### src/rtl/alu_exec_stage_if.sv
// Valid/ready bundle linking the ALU decoder, the execute stage and the writeback stage.
interface alu_exec_stage_if #(
  parameter int DATA_W = 8
);
  logic              in_valid;
  logic              in_ready;
  logic [2:0]        alu_opcode;
  logic [DATA_W-1:0] op_a;
  logic [DATA_W-1:0] op_b;
  logic              out_valid;
  logic              out_ready;
  logic [DATA_W-1:0] result;
  logic [3:0]        flags;

  modport master (
    output in_valid, alu_opcode, op_a, op_b, out_ready,
    input  in_ready, out_valid, result, flags
  );

  modport slave (
    input  in_valid, alu_opcode, op_a, op_b, out_ready,
    output in_ready, out_valid, result, flags
  );
endinterface

### src/rtl/alu_exec_stage.sv
// ALU execute stage: one op in flight, registered result and {Z,N,C,V} flags.
// Define ALU_BARREL_SHIFT_EN for single-cycle shifts; otherwise shifts step one bit per cycle.
module alu_exec_stage #(
  parameter int DATA_W  = 8,
  parameter int SHAMT_W = $clog2(DATA_W)
) (
  input  logic            clk,
  input  logic            rst_n,
  alu_exec_stage_if.slave io_alu
);
  typedef enum logic [2:0] {
    OP_ADD = 3'b000, OP_SUB = 3'b001, OP_AND = 3'b010, OP_OR  = 3'b011,
    OP_XOR = 3'b100, OP_NOT = 3'b101, OP_LSL = 3'b110, OP_LSR = 3'b111
  } opcode_t;

  localparam int MSB = DATA_W - 1;

  opcode_t            w_op;
  logic [DATA_W-1:0]  w_a;
  logic [DATA_W-1:0]  w_b;
  logic [SHAMT_W-1:0] w_shamt;
  logic [DATA_W-1:0]  w_res;
  logic               w_c;
  logic               w_v;
  logic [3:0]         w_flags;
  logic               w_out_free;
  logic               w_accept;

  logic               r_out_valid;
  logic [DATA_W-1:0]  r_result;
  logic [3:0]         r_flags;

  assign w_op       = opcode_t'(io_alu.alu_opcode);
  assign w_a        = io_alu.op_a;
  assign w_b        = io_alu.op_b;
  assign w_shamt    = io_alu.op_b[SHAMT_W-1:0];
  assign w_out_free = !r_out_valid || io_alu.out_ready;
  assign w_accept   = io_alu.in_valid && io_alu.in_ready;

  always_comb begin
    // NOTE: every always_comb output is defaulted first so no path leaves it unassigned (no latch).
    w_res = '0;
    w_c   = 1'b0;
    w_v   = 1'b0;
    case (w_op)
      OP_ADD: begin
        {w_c, w_res} = {1'b0, w_a} + {1'b0, w_b};
        w_v = (w_a[MSB] == w_b[MSB]) && (w_res[MSB] != w_a[MSB]);
      end
      OP_SUB: begin
        w_res = w_a - w_b;
        w_c   = (w_a >= w_b);
        w_v   = (w_a[MSB] != w_b[MSB]) && (w_res[MSB] != w_a[MSB]);
      end
      OP_AND: w_res = w_a & w_b;
      OP_OR:  w_res = w_a | w_b;
      OP_XOR: w_res = w_a ^ w_b;
      OP_NOT: w_res = ~w_a;
`ifdef ALU_BARREL_SHIFT_EN
      // The extra bit beyond the data catches the last bit shifted out.
      OP_LSL: {w_c, w_res} = {1'b0, w_a} << w_shamt;
      OP_LSR: {w_res, w_c} = {w_a, 1'b0} >> w_shamt;
`endif
      default: ;
    endcase
  end

  assign w_flags = {(w_res == '0), w_res[MSB], w_c, w_v};

`ifdef ALU_BARREL_SHIFT_EN
  assign io_alu.in_ready = rst_n && w_out_free;

  always_ff @(posedge clk) begin
    // NOTE: sequential state uses non-blocking assignments so every register samples pre-edge values.
    if (!rst_n) begin
      r_out_valid <= 1'b0;
      r_result    <= '0;
      r_flags     <= '0;
    end else if (w_accept) begin
      r_out_valid <= 1'b1;
      r_result    <= w_res;
      r_flags     <= w_flags;
    end else if (io_alu.out_ready) begin
      r_out_valid <= 1'b0;
    end
  end
`else
  typedef enum logic {S_IDLE, S_SHIFT} state_t;

  state_t             r_state;
  state_t             w_state_next;
  logic [DATA_W-1:0]  r_work;
  logic [SHAMT_W-1:0] r_cnt;
  logic               r_c_acc;
  logic               r_is_lsl;
  logic               w_is_shift;
  logic               w_shift_load;
  logic               w_shift_step;
  logic               w_shift_done;

  assign w_is_shift      = (w_op == OP_LSL) || (w_op == OP_LSR);
  assign io_alu.in_ready = rst_n && (r_state == S_IDLE) && w_out_free;

  always_ff @(posedge clk) begin
    if (!rst_n) r_state <= S_IDLE;
    else        r_state <= w_state_next;
  end

  always_comb begin
    w_state_next = r_state;
    w_shift_load = 1'b0;
    w_shift_step = 1'b0;
    w_shift_done = 1'b0;
    case (r_state)
      S_IDLE: begin
        if (w_accept && w_is_shift) begin
          w_shift_load = 1'b1;
          w_state_next = S_SHIFT;
        end
      end
      S_SHIFT: begin
        if (r_cnt != '0) begin
          w_shift_step = 1'b1;
        end else if (w_out_free) begin
          w_shift_done = 1'b1;
          w_state_next = S_IDLE;
        end
      end
      default: w_state_next = S_IDLE;
    endcase
  end

  always_ff @(posedge clk) begin
    // NOTE: sequential state uses non-blocking assignments so every register samples pre-edge values.
    if (!rst_n) begin
      r_out_valid <= 1'b0;
      r_result    <= '0;
      r_flags     <= '0;
      r_work      <= '0;
      r_cnt       <= '0;
      r_c_acc     <= 1'b0;
      r_is_lsl    <= 1'b0;
    end else begin
      if (w_accept && !w_is_shift) begin
        r_out_valid <= 1'b1;
        r_result    <= w_res;
        r_flags     <= w_flags;
      end else if (w_shift_done) begin
        r_out_valid <= 1'b1;
        r_result    <= r_work;
        r_flags     <= {(r_work == '0), r_work[MSB], r_c_acc, 1'b0};
      end else if (io_alu.out_ready) begin
        r_out_valid <= 1'b0;
      end

      if (w_shift_load) begin
        r_work   <= w_a;
        r_cnt    <= w_shamt;
        r_c_acc  <= 1'b0;
        r_is_lsl <= (w_op == OP_LSL);
      end else if (w_shift_step) begin
        if (r_is_lsl) begin
          r_work  <= {r_work[MSB-1:0], 1'b0};
          r_c_acc <= r_work[MSB];
        end else begin
          r_work  <= {1'b0, r_work[MSB:1]};
          r_c_acc <= r_work[0];
        end
        r_cnt <= r_cnt - SHAMT_W'(1);
      end
    end
  end
`endif

  assign io_alu.out_valid = r_out_valid;
  assign io_alu.result    = r_result;
  assign io_alu.flags     = r_flags;
endmodule

### src/flat_wrapper.sv
// flat-port wrapper written by rule: the top's interface ports become plain ports
module alu_exec_stage_flat 
#(
  parameter int DATA_W  = 8,
  parameter int SHAMT_W = $clog2(DATA_W)
)
  (clk, rst_n, io_alu_in_valid, io_alu_alu_opcode, io_alu_op_a, io_alu_op_b, io_alu_out_ready, io_alu_in_ready, io_alu_out_valid, io_alu_result, io_alu_flags);
  alu_exec_stage_if #(.DATA_W(DATA_W)) io_alu_i ();
  input  logic clk;
  input  logic rst_n;
  input wire logic [$bits(io_alu_i.in_valid)-1:0] io_alu_in_valid;
  input wire logic [$bits(io_alu_i.alu_opcode)-1:0] io_alu_alu_opcode;
  input wire logic [$bits(io_alu_i.op_a)-1:0] io_alu_op_a;
  input wire logic [$bits(io_alu_i.op_b)-1:0] io_alu_op_b;
  input wire logic [$bits(io_alu_i.out_ready)-1:0] io_alu_out_ready;
  output wire logic [$bits(io_alu_i.in_ready)-1:0] io_alu_in_ready;
  output wire logic [$bits(io_alu_i.out_valid)-1:0] io_alu_out_valid;
  output wire logic [$bits(io_alu_i.result)-1:0] io_alu_result;
  output wire logic [$bits(io_alu_i.flags)-1:0] io_alu_flags;
  assign io_alu_i.in_valid = io_alu_in_valid;
  assign io_alu_i.alu_opcode = io_alu_alu_opcode;
  assign io_alu_i.op_a = io_alu_op_a;
  assign io_alu_i.op_b = io_alu_op_b;
  assign io_alu_i.out_ready = io_alu_out_ready;
  assign io_alu_in_ready = io_alu_i.in_ready;
  assign io_alu_out_valid = io_alu_i.out_valid;
  assign io_alu_result = io_alu_i.result;
  assign io_alu_flags = io_alu_i.flags;
  alu_exec_stage #(.DATA_W(DATA_W), .SHAMT_W(SHAMT_W)) u_core (.clk(clk), .rst_n(rst_n), .io_alu(io_alu_i));
endmodule
### config.mk
export PLATFORM = ihp-sg13g2
export DESIGN_NAME = alu_exec_stage_flat
export DESIGN_NICKNAME = d
export VERILOG_FILES = /design/src/rtl/alu_exec_stage_if.sv /design/src/rtl/alu_exec_stage.sv /design/src/flat_wrapper.sv
export SDC_FILE = /design/constraint.sdc
export NUM_CORES = 1
export LEC_CHECK = 0
export BUFFER_PORTS_ARGS = -buffer_cell sg13g2_buf_2
export CAP_MARGIN = 10
export CORE_ASPECT_RATIO = 1.4
export CORE_MARGIN = 18
export CORE_UTILIZATION = 55
export DETAILED_ROUTE_END_ITERATION = 8
export PLACE_DENSITY = 0.84
export SKIP_CTS_REPAIR_TIMING = 1
export SYNTH_ARGS = -nofsm -noshare
export SYNTH_HDL_FRONTEND = slang
export SYNTH_SLANG_ARGS = --single-unit
export TNS_END_PERCENT = 1
### constraint.sdc
create_clock -name clk -period 5.5 [get_ports clk]
set_clock_uncertainty 0.2 [all_clocks]
set_input_delay 0.825 -clock clk [delete_from_list [all_inputs] [get_ports clk]]
set_output_delay 0.825 -clock clk [all_outputs]
set_load 0.01 [all_outputs]
==> metrics.md, run 1 <==
| Metric | Value |
|---|---|
| Starting Density | `56.8%` |
| Routed wire length per instance | `22.5 um` |
| Setup crit start kind | `input port` |
| Clock buffer depth | `2` |
| Max transition margin | `87.5%` |
| Layout area overhead | `10.7%` |
| Type of the worst setup path | `in -> reg` |
| CP Capture Type | `register` |
| Hold EP | `u_core.io_alu.flags[0]$_SDFFE_PN0P_` |
| Critical Path RT | `5360 ps` |
| Drt total wl | `11.0 mm` |
| Clock sink count | `26` |
| Iteration count of the initial detailed-routing pass | `4` |
| Dominant cell type by area after synthesis | `dfrbpq_1` |
| Setup WS post-layout | `2910 ps` |
| Global-route wire length before repair | `17.7 mm` |
| Metal4 wire length | `1.05 mm` |
| Final ANT Viol Nets | `0` |
| GRT Util Overall | `8.84%` |
| Synthesized area | `4960 um2` |
| Vias in the first global route | `2875` |
| RD Place Congestion | `0.472` |
| Root buf cell | `buf_4` |
| Hold Path Stages | `2` |
| Status | `completed` |
| Die height | `148 um` |
| Total gr overflow | `0` |
| Max-fanout violation count | `0` |
| Reg2Reg Setup Slack | `3650 ps` |
| Share of cells above drive strength 1 | `10.0%` |
| Via count | `3149` |
| Total negative slack | `0 ps` |
| Final Non-Filler Cells | `488` |
| Metal2 WL | `6.04 mm` |
| Std cell rows | `29` |
| Crit path time final | `2590 ps` |
| R2R Path Start | `u_core.r_state$_SDFF_PN0_` |
| Max Transition Viols Final | `0` |
| Routed vias/inst | `6.45` |
| Port bufs | `36` |
| Maximum vdd drop | `0.584 mV` |
| Starting DRT DRC Count | `260` |
| Unrepaired setup endpoints after global routing | `false` |
| Post-DP HPWL | `9.14 mm` |
| Final Cycle Share | `47.1%` |
| Die ar. | `17300 um2` |
| # setup viols final | `0` |
| Yosys top cell area share | `25.7%` |
| Register bit total from synthesis | `26` |
| Lkg Pwr | `221 nW` |
| PwrDens | `81.8 nW/um2` |
| Worst hold start | `u_core.io_alu.flags[0]$_SDFFE_PN0P_` |
| WHS | `113 ps` |
| Worst-Margin Slew | `314 ps` |
| Inst Count DP | `481` |
| Worst r2r dst | `u_core.r_work[3]$_SDFFE_PN0P_` |
| CP Max Fanout | `6` |
| Horiz. Die Dim | `116 um` |
| YS warnings | `1` |
| I/O pins | `37` |
| Diode count | `0` |
| Max-Cap Viols | `0` |
| Count of final hold-check violations | `0` |
| Tap Count | `0` |
| CP arrival | `2450 ps` |
| Hold crit path type | `reg -> reg` |
| Mapped Cells | `422` |
| Cell variety after synth | `34` |
| Inserted Clock Buffers | `5` |
| Pre-CTS setup slack | `2750 ps` |
| CTS tree | `done` |
| Final nets | `511` |
| Sequential area share after synthesis | `25.7%` |
| Largest net degree at the start of global routing | `9` |
| Top routing layer used | `Metal5` |
| Fmax | `386 MHz` |
| Core area | `8730 um2` |
| Clk slew on worst S/H paths | `50 ps` |
| Initial antenna violation count | `0` |
| Htree depth | `2` |
| Residual DRC count | `0` |
| Synthesized area per cell | `11.8 um2` |
| Cells on worst reg2reg path | `8` |
| Synth area leaders | `dfrbpq_1, nor2_1, o21ai_1, a21oi_1, a221oi_1` |
| Clk Latency, worst-skew pair | `190 ps` |
| Metal3 wire length | `3.88 mm` |
[registers in the layout, summed over array words and instances (netlist names)]
signal / count
u_core.r_is_lsl: 1
u_core.io_alu.result: 7
u_core.io_alu.out_valid: 1
u_core.r_state: 1
u_core.r_work: 8
u_core.io_alu.flags: 4
u_core.r_c_acc: 1
u_core.r_cnt: 3
[layout make-up]
type / instances / area (um2)
Tie cell: 26 / 189
Inverter: 19 / 105
Timing Repair Buffer: 69 / 566
Clock buffer: 5 / 72.6
Clock inverter: 2 / 10.9
Multi-Input combinational cell: 341 / 3280
Sequential cell: 26 / 1270
Fill cell: 502 / 3240
[metal layers]
metal	up-vias	track usage, %
Metal5	-	0
Metal4	2	0.560
Metal3	152	10.7
Metal2	1399	26.5
Metal1	1596	-
[metrics by stage]
stage          utilization [%]  instance area, um2  total power, mW
4_1_cts                   62.9                5490            0.450
6_report                  62.9                5490            0.449
5_1_grt                   62.9                5490            0.470
3_3_place_gp              61.9                5410            0.374
3_5_place_dp              61.9                5410            0.377
2_1_floorplan                -                5150            0.348
[how the worst max path moves through the flow]
stage	from	depth (start not counted)	to
2_1_floorplan	io_alu_op_b[2]	10	u_core.io_alu.flags[3]$_SDFFE_PN0P_
3_3_place_gp	io_alu_op_b[3]	11	u_core.io_alu.flags[3]$_SDFFE_PN0P_
3_5_place_dp	io_alu_op_a[0]	10	u_core.io_alu.flags[3]$_SDFFE_PN0P_
4_1_cts	io_alu_op_a[0]	10	u_core.io_alu.flags[3]$_SDFFE_PN0P_
5_1_grt	io_alu_op_b[3]	11	u_core.io_alu.flags[3]$_SDFFE_PN0P_
6_report	io_alu_op_a[0]	10	u_core.io_alu.flags[3]$_SDFFE_PN0P_
[cell usage in the layout (no fill, tap or decap), types with 5 or more instances in the layout]
cell type / instances
nor4_1: 10
xor2_1: 5
xnor2_1: 5
buf_2: 36
nand3_1: 11
buf_1: 33
a21oi_1: 35
or2_1: 5
dfrbpq_1: 26
mux2_1: 7
and2_1: 12
tiehi: 26
a221oi_1: 20
nand2_1: 38
nor3_1: 21
buf_4: 5
nand2b_1: 14
nor2b_1: 15
a21o_1: 6
nor2_1: 68
a22oi_1: 8
o21ai_1: 42
inv_1: 20
[cells by family after synthesis]
family / share of synthesized area, %
muxes: 2.56
DFF: 25.7
xor gates and xnor gates: 2.92
other: 0.146
and+or+nand+nor: 36.7
buffers and inverters: 8.19
AOI/OAI and AO/OA: 23.8
[worst max-delay path, stage by stage]
cell and delay [ps]:
buf_2 80, nand2b_2 150, a221oi_1 280, nor4_1 130, or4_1 280, a21oi_1 100, nor3_1 60, a221oi_1 260
nand4_1 150, o21ai_1 130
[report_power, final]
| part | internal (mW) | switching, mW |
|---|---|---|
| combinational | 0.0414 | 0.0667 |
| clock | 0.0347 | 0.0395 |
| sequential | 0.264 | 0.00322 |
| total | 0.340 | 0.109 |
[cells in the mapped netlist]
library cell,n
a21o_1,6
a21oi_1,35
a21oi_2,2
a221oi_1,20
a22oi_1,8
and2_1,12
and3_1,4
buf_1,28
buf_2,4
buf_4,1
buf_8,2
dfrbpq_1,26
inv_1,18
inv_2,1
mux2_1,7
nand2_1,38
nand2b_1,14
nand2b_2,1
nand3_1,11
nand3b_1,1
nand4_1,4
nor2_1,68
nor2b_1,15
nor3_1,21
nor3_2,2
nor4_1,10
nor4_2,2
o21ai_1,42
or2_1,5
or3_1,2
or4_1,1
tiehi,1
xnor2_1,5
xor2_1,5
Note: power is estimated with default switching activity, not from simulation.
==> run 2: changes to the inputs <==
--- a/config.mk
+++ b/config.mk
@@ -11,7 +11,7 @@
 export CORE_MARGIN = 18
 export CORE_UTILIZATION = 55
 export DETAILED_ROUTE_END_ITERATION = 8
-export PLACE_DENSITY = 0.84
+export PLACE_DENSITY = 0.87
 export SKIP_CTS_REPAIR_TIMING = 1
 export SYNTH_ARGS = -nofsm -noshare
 export SYNTH_HDL_FRONTEND = slang
==> constraint.sdc (replaced) <==
create_clock -name clk -period 2.35 [get_ports clk]
set_clock_uncertainty 0.2 [all_clocks]
set_input_delay 0.3525 -clock clk [delete_from_list [all_inputs] [get_ports clk]]
set_output_delay 0.3525 -clock clk [all_outputs]
set_load 0.01 [all_outputs]
==> run 2 against run 1 <==
- sequential share of layout area shrank 0.069 points
- combinational power up 140%
- utilization rose by 0.19 points
- final cell count rose by 0.41%
- non-clock buffer count grew 2
- critical path depth unchanged
- total power grew 130%
- via count grew 0.57%
==> metrics.md, run 2 (same netlist as run 1, synthesis figures left out) <==
| Metric | Value |
|---|---|
| WHS | `117 ps (+3.85 ps)` |
| Most common cell on crit path | `a221oi_1` |
| Vias in the first global route | `2950 (+2.6%)` |
| CP arrival | `1930 ps (-520 ps)` |
| Core area | `8730 um2 (unchanged)` |
| Total gr overflow | `0 (unchanged)` |
| Fmax | `483 MHz` |
| Global-route wire length before repair | `17.5 mm (-1.2%)` |
| Worst-Margin Slew | `343 ps (+29.5 ps)` |
| Die height | `148 um (unchanged)` |
| Layout Cell Area excl Fill | `5510 um2 (+0.30%)` |
| Hold Path Stages | `2 (unchanged)` |
| Starting DRT DRC Count | `285 (+9.6%)` |
| Hold EP | `u_core.io_alu.flags[0]$_SDFFE_PN0P_` |
| Die ar. | `17300 um2 (unchanged)` |
| Inst Count DP | `483 (+0.42%)` |
| Reported net switching power | `258 uW (+140%)` |
| Clock buffer depth | `2 (unchanged)` |
| GRT Util Overall | `8.67% (-0.17 points)` |
| Drt total wl | `10.7 mm (-2.3%)` |
| Most frequent cells in the layout | `nor2_1, o21ai_1, nand2_1` |
| Commonest non-fill, non-tap cell in the layout | `nor2_1` |
| CP Max Fanout | `6 (unchanged)` |
| Clock sink count | `26 (unchanged)` |
| Largest register FFs | `8 (unchanged)` |
| Lkg Pwr | `216 nW (-2.0%)` |
| Internal | `796 uW (+130%)` |
| Critical Path RT | `2220 ps (-3140 ps)` |
| Max-fanout violation count | `0 (unchanged)` |
| PwrDens | `191 nW/um2 (+130%)` |
| Residual DRC count | `0 (unchanged)` |
| Clk Latency, worst-skew pair | `190 ps (about the same)` |
| Type of the worst setup path | `in -> reg` |
| Final Non-Filler Cells | `490 (+0.41%)` |
| # setup viols final | `0 (unchanged)` |
| RD Place Congestion | `0.471 (-0.23%)` |
| Horiz. Die Dim | `116 um (unchanged)` |
| Std cell rows | `29 (unchanged)` |
| Total Power | `1.05 mW (+130%)` |
| Max transition margin | `86.3% (-1.2 points)` |
| I/O pins | `37 (unchanged)` |
| Largest net degree at the start of global routing | `9 (unchanged)` |
| Worst r2r dst | `u_core.io_alu.result[6]$_SDFFE_PN0P_` |
| Critical Path Start | `io_alu_op_a[0]` |
| Final nets | `513 (+0.39%)` |
| Combinational group share of total power | `24.1% (about the same)` |
| Count of final hold-check violations | `0 (unchanged)` |
| Cells on worst reg2reg path | `9 (+1)` |
| Share of cells above drive strength 1 | `10.2% (+0.16 points)` |
| Tap Count | `0 (unchanged)` |
| Placed standard-cell area | `5430 um2 (+0.30%)` |
| Final ANT Viol Nets | `0 (unchanged)` |
| Status | `completed` |
| Reg2Reg Setup Slack | `790 ps (-2860 ps)` |
| Max Transition Viols Final | `0 (unchanged)` |
| Crit path time final | `2070 ps` |
| Final Cycle Share | `88.0%` |
| Max-Cap Viols | `0 (unchanged)` |
| Setup WS post-layout | `282 ps (-2630 ps)` |
| CTS tree | `done` |
| Sw Share | `24.5% (+0.13 points)` |
| Routed vias/inst | `6.46 (+0.16%)` |
| Diode count | `0 (unchanged)` |
| R2R Path Start | `u_core.r_cnt[0]$_SDFFE_PN0P_` |
| Total negative slack | `0 ps (unchanged)` |
| Starting Density | `56.8% (unchanged)` |
| CP Cell Sequence | `buf_2, nand2b_2, a221oi_1, nor3_2, a21oi_1, xor2_1, mux2_1, a221oi_1, nand4_1, o21ai_1` |
| Iteration count of the initial detailed-routing pass | `4 (unchanged)` |
| Clk pwr share | `16.7% (+0.2 points)` |
| Unrepaired setup endpoints after global routing | `false` |
| Initial antenna violation count | `0 (unchanged)` |
| Worst hold start | `u_core.io_alu.flags[0]$_SDFFE_PN0P_` |
| Layout area overhead | `11.0%` |
| Root buf cell | `buf_4` |
| Inserted Clock Buffers | `5 (unchanged)` |
| Via count | `3167 (+0.57%)` |
| Post-DP HPWL | `8.75 mm (-4.2%)` |
| Htree depth | `2 (unchanged)` |
| Routed wire length per instance | `21.9 um (-2.7%)` |
| Max incr delay on CP | `290 ps (about the same)` |
| Post-layout util | `63.1% (+0.19 points)` |
| Port bufs | `36 (unchanged)` |
| Pre-CTS setup slack | `89.3 ps (-2660 ps)` |
| Sequential Power Share | `59.2% (-0.2 points)` |
| Setup crit start kind | `input port` |
| Clk slew on worst S/H paths | `50 ps (about the same)` |
| Maximum vdd drop | `0.881 mV (+51%)` |
| Slowest CP cell | `a221oi_1` |
| Hold crit path type | `reg -> reg` |
| Largest reg by FF count | `u_core.r_work` |
| CP Capture Type | `register` |
-- run 2: cell types whose count changed in the layout (fill, tap and decap cells not counted), sizes merged --
| cell | change |
|---|---|
| buf | +2 |
-- run 2: final cells by class --
cell class                      instances  area (um2)
Timing Repair Buffer                   71         582
Fill cell                             518        3220
Clock buffer                            5        72.6
Multi-Input combinational cell        341        3280
Inverter                               19         105
Sequential cell                        26        1270
Tie cell                               26         189
Clock inverter                          2        10.9
-- run 2: worst max-delay path: cells and delay by family --
kind | cells | cell delay (ps)
AOI/OAI and AO/OA | 4 | 730
and+or+nand+nor | 3 | 430
muxes | 1 | 180
buffers and inverters | 1 | 80
xor gates and xnor gates | 1 | 160
-- run 2: power by group through the flow --
stage | registers [mW] | logic, mW | clock network, mW
floorplan | 0.633 | 0.182 | 0
global placement | 0.632 | 0.243 | 0
detailed placement | 0.633 | 0.249 | 0
CTS | 0.624 | 0.250 | 0.180
global route | 0.624 | 0.282 | 0.199
finish | 0.624 | 0.254 | 0.176
-- run 2: metal layers --
layer / routed length, um / share of wire, % / vias up / global-route usage [%]
Metal1: - / - / 1599 / -
Metal2: 5830 / 54 / 1405 / 25.8
Metal3: 4000 / 37 / 163 / 11.1
Metal4: 890 / 8.3 / 0 / 0
Metal5: 0 / 0 / - / 0
-- run 2: how the worst max path moves through the flow --
stage | endpoint | slack (ps) | cells after the start
5_1_grt | u_core.io_alu.flags[3]$_SDFFE_PN0P_ | 180 | 10
3_5_place_dp | u_core.io_alu.flags[3]$_SDFFE_PN0P_ | 90 | 10
2_1_floorplan | u_core.io_alu.flags[3]$_SDFFE_PN0P_ | 400 | 10
6_report | u_core.io_alu.flags[3]$_SDFFE_PN0P_ | 280 | 10
4_1_cts | u_core.io_alu.flags[3]$_SDFFE_PN0P_ | 290 | 10
3_3_place_gp | u_core.io_alu.flags[3]$_SDFFE_PN0P_ | 140 | 10
==> run 3: changes to the inputs <==
--- a/config.mk
+++ b/config.mk
@@ -9,9 +9,10 @@
 export CAP_MARGIN = 10
 export CORE_ASPECT_RATIO = 1.4
 export CORE_MARGIN = 18
-export CORE_UTILIZATION = 55
+export CORE_UTILIZATION = 56
+export CTS_BUF_LIST = sg13g2_buf_4
 export DETAILED_ROUTE_END_ITERATION = 8
-export PLACE_DENSITY = 0.87
+export PLACE_DENSITY = 0.88
 export SKIP_CTS_REPAIR_TIMING = 1
 export SYNTH_ARGS = -nofsm -noshare
 export SYNTH_HDL_FRONTEND = slang
==> run 3 against run 2 <==
- die area down 1.3%
- sequential power hardly changed
- critical endpoint unchanged
- critical path type unchanged
- largest power group unchanged
- non-clock buffer count rose by 1
- final cell count up 0.20%
- sequential share of layout area about the same
- global-route usage is essentially flat
- setup slack is essentially flat
==> metrics.md, run 3 (same netlist as run 1, synthesis figures left out) <==
| Metric | Value |
|---|---|
| Post-DP HPWL | `8.85 mm (+1.1%)` |
| Total Power | `1.05 mW (about the same)` |
| Metal4 wire length | `965 um (+8.4%)` |
| Vias in the first global route | `2807 (-4.8%)` |
| Routed wire length per instance | `21.9 um (about the same)` |
| Unrepaired setup endpoints after global routing | `false` |
| Core area | `8680 um2 (-0.60%)` |
| Share of cells above drive strength 1 | `9.98% (-0.22 points)` |
| Port bufs | `36 (unchanged)` |
| Critical Path RT | `2220 ps (about the same)` |
| Global-route wire length before repair | `17.2 mm (-1.4%)` |
| Inserted Clock Buffers | `5 (unchanged)` |
| Metal3 wire length | `3.80 mm (-4.9%)` |
| Crit path time final | `2070 ps (+0.473 ps)` |
| Hold Path Stages | `2 (unchanged)` |
| Final ANT Viol Nets | `0 (unchanged)` |
| Setup crit start kind | `input port` |
| Lkg Pwr | `212 nW (-1.8%)` |
| Worst-Margin Slew | `330 ps (-13.8 ps)` |
| CP Max Fanout | `6 (unchanged)` |
| # setup viols final | `0 (unchanged)` |
| GRT Util Overall | `8.70% (+0.026 points)` |
| Diode count | `0 (unchanged)` |
| Die height | `147 um (-0.68%)` |
| I/O pins | `37 (unchanged)` |
| Largest net degree at the start of global routing | `9 (unchanged)` |
| Fmax | `483 MHz (about the same)` |
| Hold EP | `u_core.io_alu.flags[0]$_SDFFE_PN0P_` |
| Status | `completed` |
| Residual DRC count | `0 (unchanged)` |
| Worst r2r dst | `u_core.r_work[5]$_SDFFE_PN0P_` |
| Type of the worst setup path | `in -> reg` |
| Initial antenna violation count | `0 (unchanged)` |
| Die ar. | `17000 um2 (-1.3%)` |
| Drt total wl | `10.8 mm (+0.26%)` |
| Hold crit path type | `reg -> reg` |
| Max transition margin | `86.9% (+0.55 points)` |
| CP arrival | `1940 ps (about the same)` |
| Max-fanout violation count | `0 (unchanged)` |
| Total gr overflow | `0 (unchanged)` |
| Largest reg by FF count | `u_core.r_work` |
| Count of final hold-check violations | `0 (unchanged)` |
| Total negative slack | `0 ps (unchanged)` |
| Clk Latency, worst-skew pair | `200 ps (about the same)` |
| Starting DRT DRC Count | `363 (+27%)` |
| Starting Density | `57.2% (+0.34 points)` |
| Max-Cap Viols | `0 (unchanged)` |
| Via count | `3123 (-1.4%)` |
| Std cell rows | `29 (unchanged)` |
| Root buf cell | `buf_4` |
| Commonest non-fill, non-tap cell in the layout | `nor2_1` |
| R2R Path Start | `u_core.r_state$_SDFF_PN0_` |
| Max Transition Viols Final | `0 (unchanged)` |
| Most frequent cells in the layout | `nor2_1, o21ai_1, nand2_1` |
| Maximum vdd drop | `1.21 mV (+38%)` |
| Htree depth | `2 (unchanged)` |
| CP Capture Type | `register` |
| Cells on worst reg2reg path | `7 (-2)` |
| CTS tree | `done` |
| Largest register FFs | `8 (unchanged)` |
| Routed vias/inst | `6.36 (-1.6%)` |
| Clock buffer depth | `2 (unchanged)` |
| RD Place Congestion | `0.481 (+2.1%)` |
| Reg2Reg Setup Slack | `740 ps (-50 ps)` |
| Metal2 WL | `5.98 mm (+2.5%)` |
| Clk slew on worst S/H paths | `50 ps (about the same)` |
| Final Cycle Share | `88.0% (about the same)` |
| Final nets | `514 (+0.19%)` |
| PwrDens | `191 nW/um2 (about the same)` |
| Horiz. Die Dim | `116 um (-0.62%)` |
| Iteration count of the initial detailed-routing pass | `4 (unchanged)` |
| Tap Count | `0 (unchanged)` |
| Layout area overhead | `11.1% (about the same)` |
| Worst hold start | `u_core.io_alu.flags[0]$_SDFFE_PN0P_` |
| # fillers | `512 (-1.2%)` |
| Clock sink count | `26 (unchanged)` |
## run 3: layout make-up
| class | instances | area [um2] | area share (%) |
|---|---|---|---|
| clock inverter | 2 | 10.9 | 0.197 |
| multi-input combinational | 341 | 3280 | 59.4 |
| sequential | 26 | 1270 | 23.1 |
| clock buffer | 5 | 72.6 | 1.32 |
| timing repair buffer | 72 | 588 | 10.7 |
| inverter | 19 | 105 | 1.91 |
| tie | 26 | 189 | 3.42 |
## run 3: where the power goes
group,switching (mW),internal (mW),total (mW)
sequential,0.00703,0.617,0.624
combinational,0.156,0.0978,0.254
clock,0.0948,0.0812,0.176
## run 3: through the flow
step	util (%)	setup WS (ps)	hold WS [ps]	instances	area (um2)
after global placement	62.6	174	91.0	484	5430
final	63.5	281	105	491	5520
after detailed placement	62.6	113	95.3	484	5430
after CTS	63.5	317	108	491	5520
after floorplan	-	405	82.9	447	5150
after global routing	63.5	149	130	491	5520
## run 3: per-layer routing
layer | share of wire (%) | track usage, %
Metal2 | 56 | 26.7
Metal3 | 35 | 10.2
Metal4 | 9.0 | 0.481
Metal5 | 0.074 | 0
## run 3: critical path: stages
cell,delay (ps)
buf_2,90
nand2b_2,150
a221oi_1,310
nor3_2,120
a21oi_1,140
xor2_1,150
mux2_1,180
a221oi_1,200
nand4_1,150
o21ai_1,110
## run 3: how the worst max path moves through the flow
stage	end	from	cells after the start
2_1_floorplan	u_core.io_alu.flags[3]$_SDFFE_PN0P_	io_alu_op_b[2]	10
3_3_place_gp	u_core.io_alu.flags[3]$_SDFFE_PN0P_	io_alu_op_a[0]	10
3_5_place_dp	u_core.io_alu.flags[3]$_SDFFE_PN0P_	io_alu_op_a[0]	10
4_1_cts	u_core.io_alu.flags[3]$_SDFFE_PN0P_	io_alu_op_a[0]	10
5_1_grt	u_core.io_alu.flags[3]$_SDFFE_PN0P_	io_alu_op_a[0]	10
6_report	u_core.io_alu.flags[3]$_SDFFE_PN0P_	io_alu_op_a[0]	10
